===== src/rtl/wb_regfile_pkg.sv =====
// Shared constants for the writeback register file: default widths, state and writeback-select encodings.
package wb_regfile_pkg;

  localparam int unsigned DEF_DATAPATH_WIDTH     = 64;
  localparam int unsigned DEF_REGFILE_ADDR_WIDTH = 5;

  typedef enum logic {
    RF_ST_CLEAR = 1'b0,
    RF_ST_READY = 1'b1
  } rf_state_e;

  localparam logic WB_SEL_MEM = 1'b1;
  localparam logic WB_SEL_ACC = 1'b0;

endpackage


===== src/rtl/wb_regfile_rf_clear_seq.sv =====
// Post-reset clear sequencer: walks every register file entry once, then declares the file ready.
module wb_regfile_rf_clear_seq
  import wb_regfile_pkg::*;
#(
  parameter int unsigned ADDR_WIDTH = DEF_REGFILE_ADDR_WIDTH
) (
  input  logic                  clk,
  input  logic                  reset,
  output logic                  o_clr_we_c,
  output logic [ADDR_WIDTH-1:0] o_clr_addr,
  output logic                  o_rf_ready_c
);

  localparam logic [ADDR_WIDTH-1:0] LAST_ENTRY = '1;

  rf_state_e             r_state;
  rf_state_e             w_next_state;
  logic [ADDR_WIDTH-1:0] r_clr_cnt;

  // State register and sweep counter; reset restarts the sweep even mid-way.
  always_ff @(posedge clk) begin
    if (reset) begin
      r_state   <= RF_ST_CLEAR;
      r_clr_cnt <= '0;
    end else begin
      r_state <= w_next_state;
      if (r_state == RF_ST_CLEAR) begin
        r_clr_cnt <= r_clr_cnt + ADDR_WIDTH'(1);
      end
    end
  end

  // Leave CLEAR right after the last entry is written, so the counter never wraps in use.
  always_comb begin
    w_next_state = r_state;
    case (r_state)
      RF_ST_CLEAR: if (r_clr_cnt == LAST_ENTRY) w_next_state = RF_ST_READY;
      RF_ST_READY: w_next_state = RF_ST_READY;
      default:     w_next_state = RF_ST_CLEAR;
    endcase
  end

  always_comb begin
    o_clr_we_c   = 1'b0;
    o_rf_ready_c = 1'b0;
    case (r_state)
      RF_ST_CLEAR: o_clr_we_c   = 1'b1;
      RF_ST_READY: o_rf_ready_c = 1'b1;
      default:     o_clr_we_c   = 1'b0;
    endcase
  end

  assign o_clr_addr = r_clr_cnt;

endmodule


===== src/rtl/wb_regfile.sv =====
// Writeback stage register file: MEM/WB result mux, 2R/1W array, post-reset clear sweep.
// Optional `WB_BYPASS_EN forwards a same-cycle writeback onto matching read ports.
module wb_regfile
  import wb_regfile_pkg::*;
#(
  parameter int unsigned DATAPATH_WIDTH     = DEF_DATAPATH_WIDTH,
  parameter int unsigned REGFILE_ADDR_WIDTH = DEF_REGFILE_ADDR_WIDTH
) (
  input  logic                          clk,
  input  logic                          reset,
  input  logic [DATAPATH_WIDTH-1:0]     mem_data_in,
  input  logic [DATAPATH_WIDTH-1:0]     accum_in,
  input  logic [REGFILE_ADDR_WIDTH-1:0] WR_addr_in,
  input  logic                          WR_en_in,
  input  logic                          wb_sel_in,
  input  logic [REGFILE_ADDR_WIDTH-1:0] rs1_addr,
  input  logic [REGFILE_ADDR_WIDTH-1:0] rs2_addr,
  output logic [DATAPATH_WIDTH-1:0]     rs1_data,
  output logic [DATAPATH_WIDTH-1:0]     rs2_data,
  output logic                          rf_ready
);

  localparam int unsigned DEPTH = 2 ** REGFILE_ADDR_WIDTH;

  logic [DATAPATH_WIDTH-1:0]     r_regs [DEPTH];
  logic                          w_clr_we;
  logic [REGFILE_ADDR_WIDTH-1:0] w_clr_addr;
  logic                          w_rf_ready;
  logic                          w_user_we;
  logic [DATAPATH_WIDTH-1:0]     w_wb_data;

  wb_regfile_rf_clear_seq #(
    .ADDR_WIDTH (REGFILE_ADDR_WIDTH)
  ) u_clear_seq (
    .clk          (clk),
    .reset        (reset),
    .o_clr_we_c   (w_clr_we),
    .o_clr_addr   (w_clr_addr),
    .o_rf_ready_c (w_rf_ready)
  );

  assign w_wb_data = (wb_sel_in == WB_SEL_MEM) ? mem_data_in : accum_in;
  assign w_user_we = w_rf_ready && WR_en_in && (WR_addr_in != '0) && !reset;
  assign rf_ready  = w_rf_ready;

  // No array reset: the sweep owns the write port until READY, keeping the array RAM-mappable.
  always_ff @(posedge clk) begin
    if (w_clr_we) begin
      r_regs[w_clr_addr] <= '0;
    end else if (w_user_we) begin
      r_regs[WR_addr_in] <= w_wb_data;
    end
  end

`ifdef WB_BYPASS_EN
  logic w_fwd1;
  logic w_fwd2;
  assign w_fwd1 = w_rf_ready && WR_en_in && (WR_addr_in == rs1_addr);
  assign w_fwd2 = w_rf_ready && WR_en_in && (WR_addr_in == rs2_addr);

  always_comb begin
    rs1_data = '0;
    rs2_data = '0;
    if (w_rf_ready && (rs1_addr != '0)) rs1_data = w_fwd1 ? w_wb_data : r_regs[rs1_addr];
    if (w_rf_ready && (rs2_addr != '0)) rs2_data = w_fwd2 ? w_wb_data : r_regs[rs2_addr];
  end
`else
  // Without forwarding a same-cycle read sees the old value; the hazard unit stalls instead.
  always_comb begin
    rs1_data = '0;
    rs2_data = '0;
    if (w_rf_ready && (rs1_addr != '0)) rs1_data = r_regs[rs1_addr];
    if (w_rf_ready && (rs2_addr != '0)) rs2_data = r_regs[rs2_addr];
  end
`endif

endmodule


===== config.mk =====
export PLATFORM = ihp-sg13g2
export DESIGN_NAME = wb_regfile
export DESIGN_NICKNAME = d
export VERILOG_FILES = /design/src/rtl/wb_regfile_pkg.sv /design/src/rtl/wb_regfile_rf_clear_seq.sv /design/src/rtl/wb_regfile.sv
export SDC_FILE = /design/constraint.sdc
export NUM_CORES = 2
export LEC_CHECK = 0
export BUFFER_PORTS_ARGS = -buffer_cell sg13g2_buf_1
export CAP_MARGIN = 20
export CELL_PAD_IN_SITES_DETAIL_PLACEMENT = 1
export CELL_PAD_IN_SITES_GLOBAL_PLACEMENT = 1
export CORE_ASPECT_RATIO = 0.7
export CORE_MARGIN = 22
export CORE_UTILIZATION = 29
export CTS_BUF_LIST = sg13g2_buf_4
export DETAILED_ROUTE_END_ITERATION = 8
export PLACE_DENSITY_LB_ADDON = 0.1
export SYNTH_ARGS = -nofsm -noshare
export SYNTH_HDL_FRONTEND = slang
export SYNTH_SLANG_ARGS = --single-unit

===== constraint.sdc =====
create_clock -name clk -period 2.2 [get_ports clk]
set_clock_uncertainty 0.1 [all_clocks]
set_input_delay 0.22 -clock clk [delete_from_list [all_inputs] [get_ports clk]]
set_output_delay 0.22 -clock clk [all_outputs]
set_load 0.05 [all_outputs]

==> flow_summary.yaml <==
logic_synthesis:
  ys_seq_area_frac: 0.4890
  synthTopCellsByCount: "mux2_1, dfrbpq_1, mux4_1"
  syn_inst: 7991
  avgSynthCellArea_sq_um: 25.75
  synth.area.top_cells: "dfrbpq_1, mux2_1, mux4_1"
  synth_cell_types: 40
  synth_warnings: 1
  yosys.area.top_type: "dfrbpq_1"
  synth_area_sq_um: 205800
  synth-seq-cells: 2054
  yosysMostFrequentCell: "mux2_1"
  yosysTopAreaCellShare: 0.4890
  synth-main-ff-cell: "dfrbpq_1"
global_route:
  grt_max_degree: 9
  grt_pass1_vias: 87410
  grt_overflow: 0
  grt_pass1_wl_microns: 905500
  use_metal2: 0.2236
  busiest_layer: "Metal2"
  metal4_usage: 0.001072
  grt_usage: 0.1065
  grt_util_metal3: 0.2022
  antenna_found_initial: 9
floorplan:
  fp-row-count: 186
  core-area_sq_um: 707700
  dieArea_sq_um: 786900
  nWellTaps: 0
  fp.dieH_microns: 748.8
  die_width_microns: 1051
  io_pins: 276
  start_util: 0.2908
clocking:
  cts_sinks: 2054
  cts_max_level: 6
  cts-root-buf: "buf_4"
  clk_pin_slew_ns: 0.05
  cts_tree: "built"
  cts_buffers: 457
  clockBufferDepth: 4
  clk_latency_ns: 0.83
sta:
  rsz0062_at_grt: "true"
  fmax_mhz: 356.3
  slew_headroom: 0.6968
  hold_slack_ns: 0.1818
  worst_pin_slew_ns: 0.7602
  final_max_slew_viol_count: 0
  setup_ws_ns: -0.6064
  hold_violations: 0
  setup_violations: 216
  timing.final.crit_share: 1.276
  fin_crit_ns: 2.806
  drv_fanout: 1
cells_and_area:
  syn_to_final_growth_pct: 22.75
  drive_gt1_frac: 0.1722
  final_nets: 12260
  nFillCells: 46310
placement:
  place_congestion: 0.4659
  hpwl_microns: 528000
  port_buffers: 275
worst_setup_path:
  cp-end-kind: "output port"
  crit_fanout: 7
  cp.arrival_ns: 2.49
  cp_data_required_time_ns: 1.88
  reg2reg_depth: 12
  worstSetupPathType: "input pin to output port"
  start_kind: "input pin"
flow_run:
  cap_viol_max_count: 0
drt:
  drc_errors: 0
  drtAntennaViolNets: 0
  firstDrtPassIters: 7
  wirelength_microns: 675100
  wire_per_inst_microns: 54.65
  num_vias: 78300
  via_per_inst: 6.339
  dr.first_iter.drc_count: 3482
run_status:
  failed_checks: "fanout limit, setup timing"
  status: "finished with violations"
hold_path:
  holdCritPathClass: "input pin to register"
  hold_depth: 7
pwr:
  vdd_drop_max_mv: 8.304
  powerDensity_nw_per_um2: 297.7
  finalPower_uw: 75210
  leakagePower_uw: 29.29
worst paths after layout:
kind                  startpoint        endpoint  slack (ns)
max                  rs2_addr[3]    rs2_data[35]       -0.61
min                WR_addr_in[0]  r_regs[19][14]        0.18
max reg2reg  u_clear_seq.r_state   r_regs[9][60]        0.11
min reg2reg        r_regs[0][63]   r_regs[0][63]        0.19
sequential cells by signal, summed over array words and instances (netlist names):
register,cells
r_regs,2048
u_clear_seq.r_state,1
u_clear_seq.o_clr_addr,5
placed cells by master (no fill, tap or decap), types with 4 or more instances in the layout:
cell              n
tiehi          2054
a22oi_1         193
nor2_2           13
nor2b_1         238
a221oi_1        320
dlygate4sd3_1   270
antennanp         6
mux2_1         2332
buf_16          108
dfrbpq_2          6
inv_1           177
a21oi_1         344
inv_2            55
o21ai_1         237
inv_4             6
nor2_1           23
buf_8           575
a21oi_2           8
and2_1          202
nor3_1           12
buf_2           568
nand2_1          62
a21o_1           93
nand2b_1         29
or2_1             9
buf_4           774
buf_1           788
mux4_1          772
dfrbpq_1       2048
nand4_1           4
per-stage QoR:
step           instances  utilization  setup slack [ns]  instance area (sq um)  TNS (ns)
2_1_floorplan      10040            -            0.2353                 220700         0
4_1_cts            12330       0.3564           -0.7767                 252200    -72.10
3_3_place_gp       11350       0.3371           -0.8614                 238600    -26.44
5_1_grt            12350       0.3570           -0.8635                 252600    -88.82
6_report           12350       0.3570           -0.6064                 252600    -45.48
3_5_place_dp       11350       0.3371           -0.8775                 238600    -26.06
power breakdown:
part / total [uW] / switching, uW / internal, uW
registers: 50400 / 48.5 / 50400
logic: 5900 / 2810 / 3080
clock network: 18900 / 10800 / 8010
kinds of logic (layout without fill, tap and decap cells):
logic type / count (synthesis) / in the layout / share of synthesized area
other: 1 / 2060 / 0.00003527
AO/OA/AOI/OAI: 1196 / 1196 / 0.06473
multiplexers: 3104 / 3104 / 0.3485
buffers and inverters: 1019 / 3321 / 0.07067
XOR/XNOR: 3 / 3 / 0.0002116
flip-flops: 2054 / 2054 / 0.4890
AND/OR/NAND/NOR: 614 / 614 / 0.02686
cell type report:
| class | count | area, sq um | share of cell area |
|---|---|---|---|
| inverter | 7 | 39.92 | 0.0001580 |
| antenna | 6 | 32.66 | 0.0001293 |
| tie | 2054 | 14910 | 0.05901 |
| timing repair buffer | 2626 | 38340 | 0.1518 |
| clock inverter | 231 | 1388 | 0.005494 |
| multi-input combinational | 4917 | 90640 | 0.3588 |
| sequential | 2054 | 100600 | 0.3984 |
| clock buffer | 457 | 6633 | 0.02626 |
critical path, stage by stage:
cell,delay [ns]
buf_1,0.22
buf_2,0.18
nor2b_1,0.21
buf_2,0.26
buf_4,0.21
a22oi_1,0.18
a221oi_1,0.65
buf_8,0.23
buf_8,0.10
routing by layer:
metal	vias up	wire length, microns
Metal1	39390	-
Metal2	38140	321200
Metal3	761	348000
Metal4	6	5852
Metal5	-	24
repair_timing:
action                                   CTS  global route
cloned                                     0             0
endpoints found under the setup margin   128           444
gates resized for setup                   91            26
hold buffers                             267             3
endpoints found under the hold margin   1951             6
pin swaps                                  7             5
setup buffers                             32            11
Power figures use the tool's default switching activity.
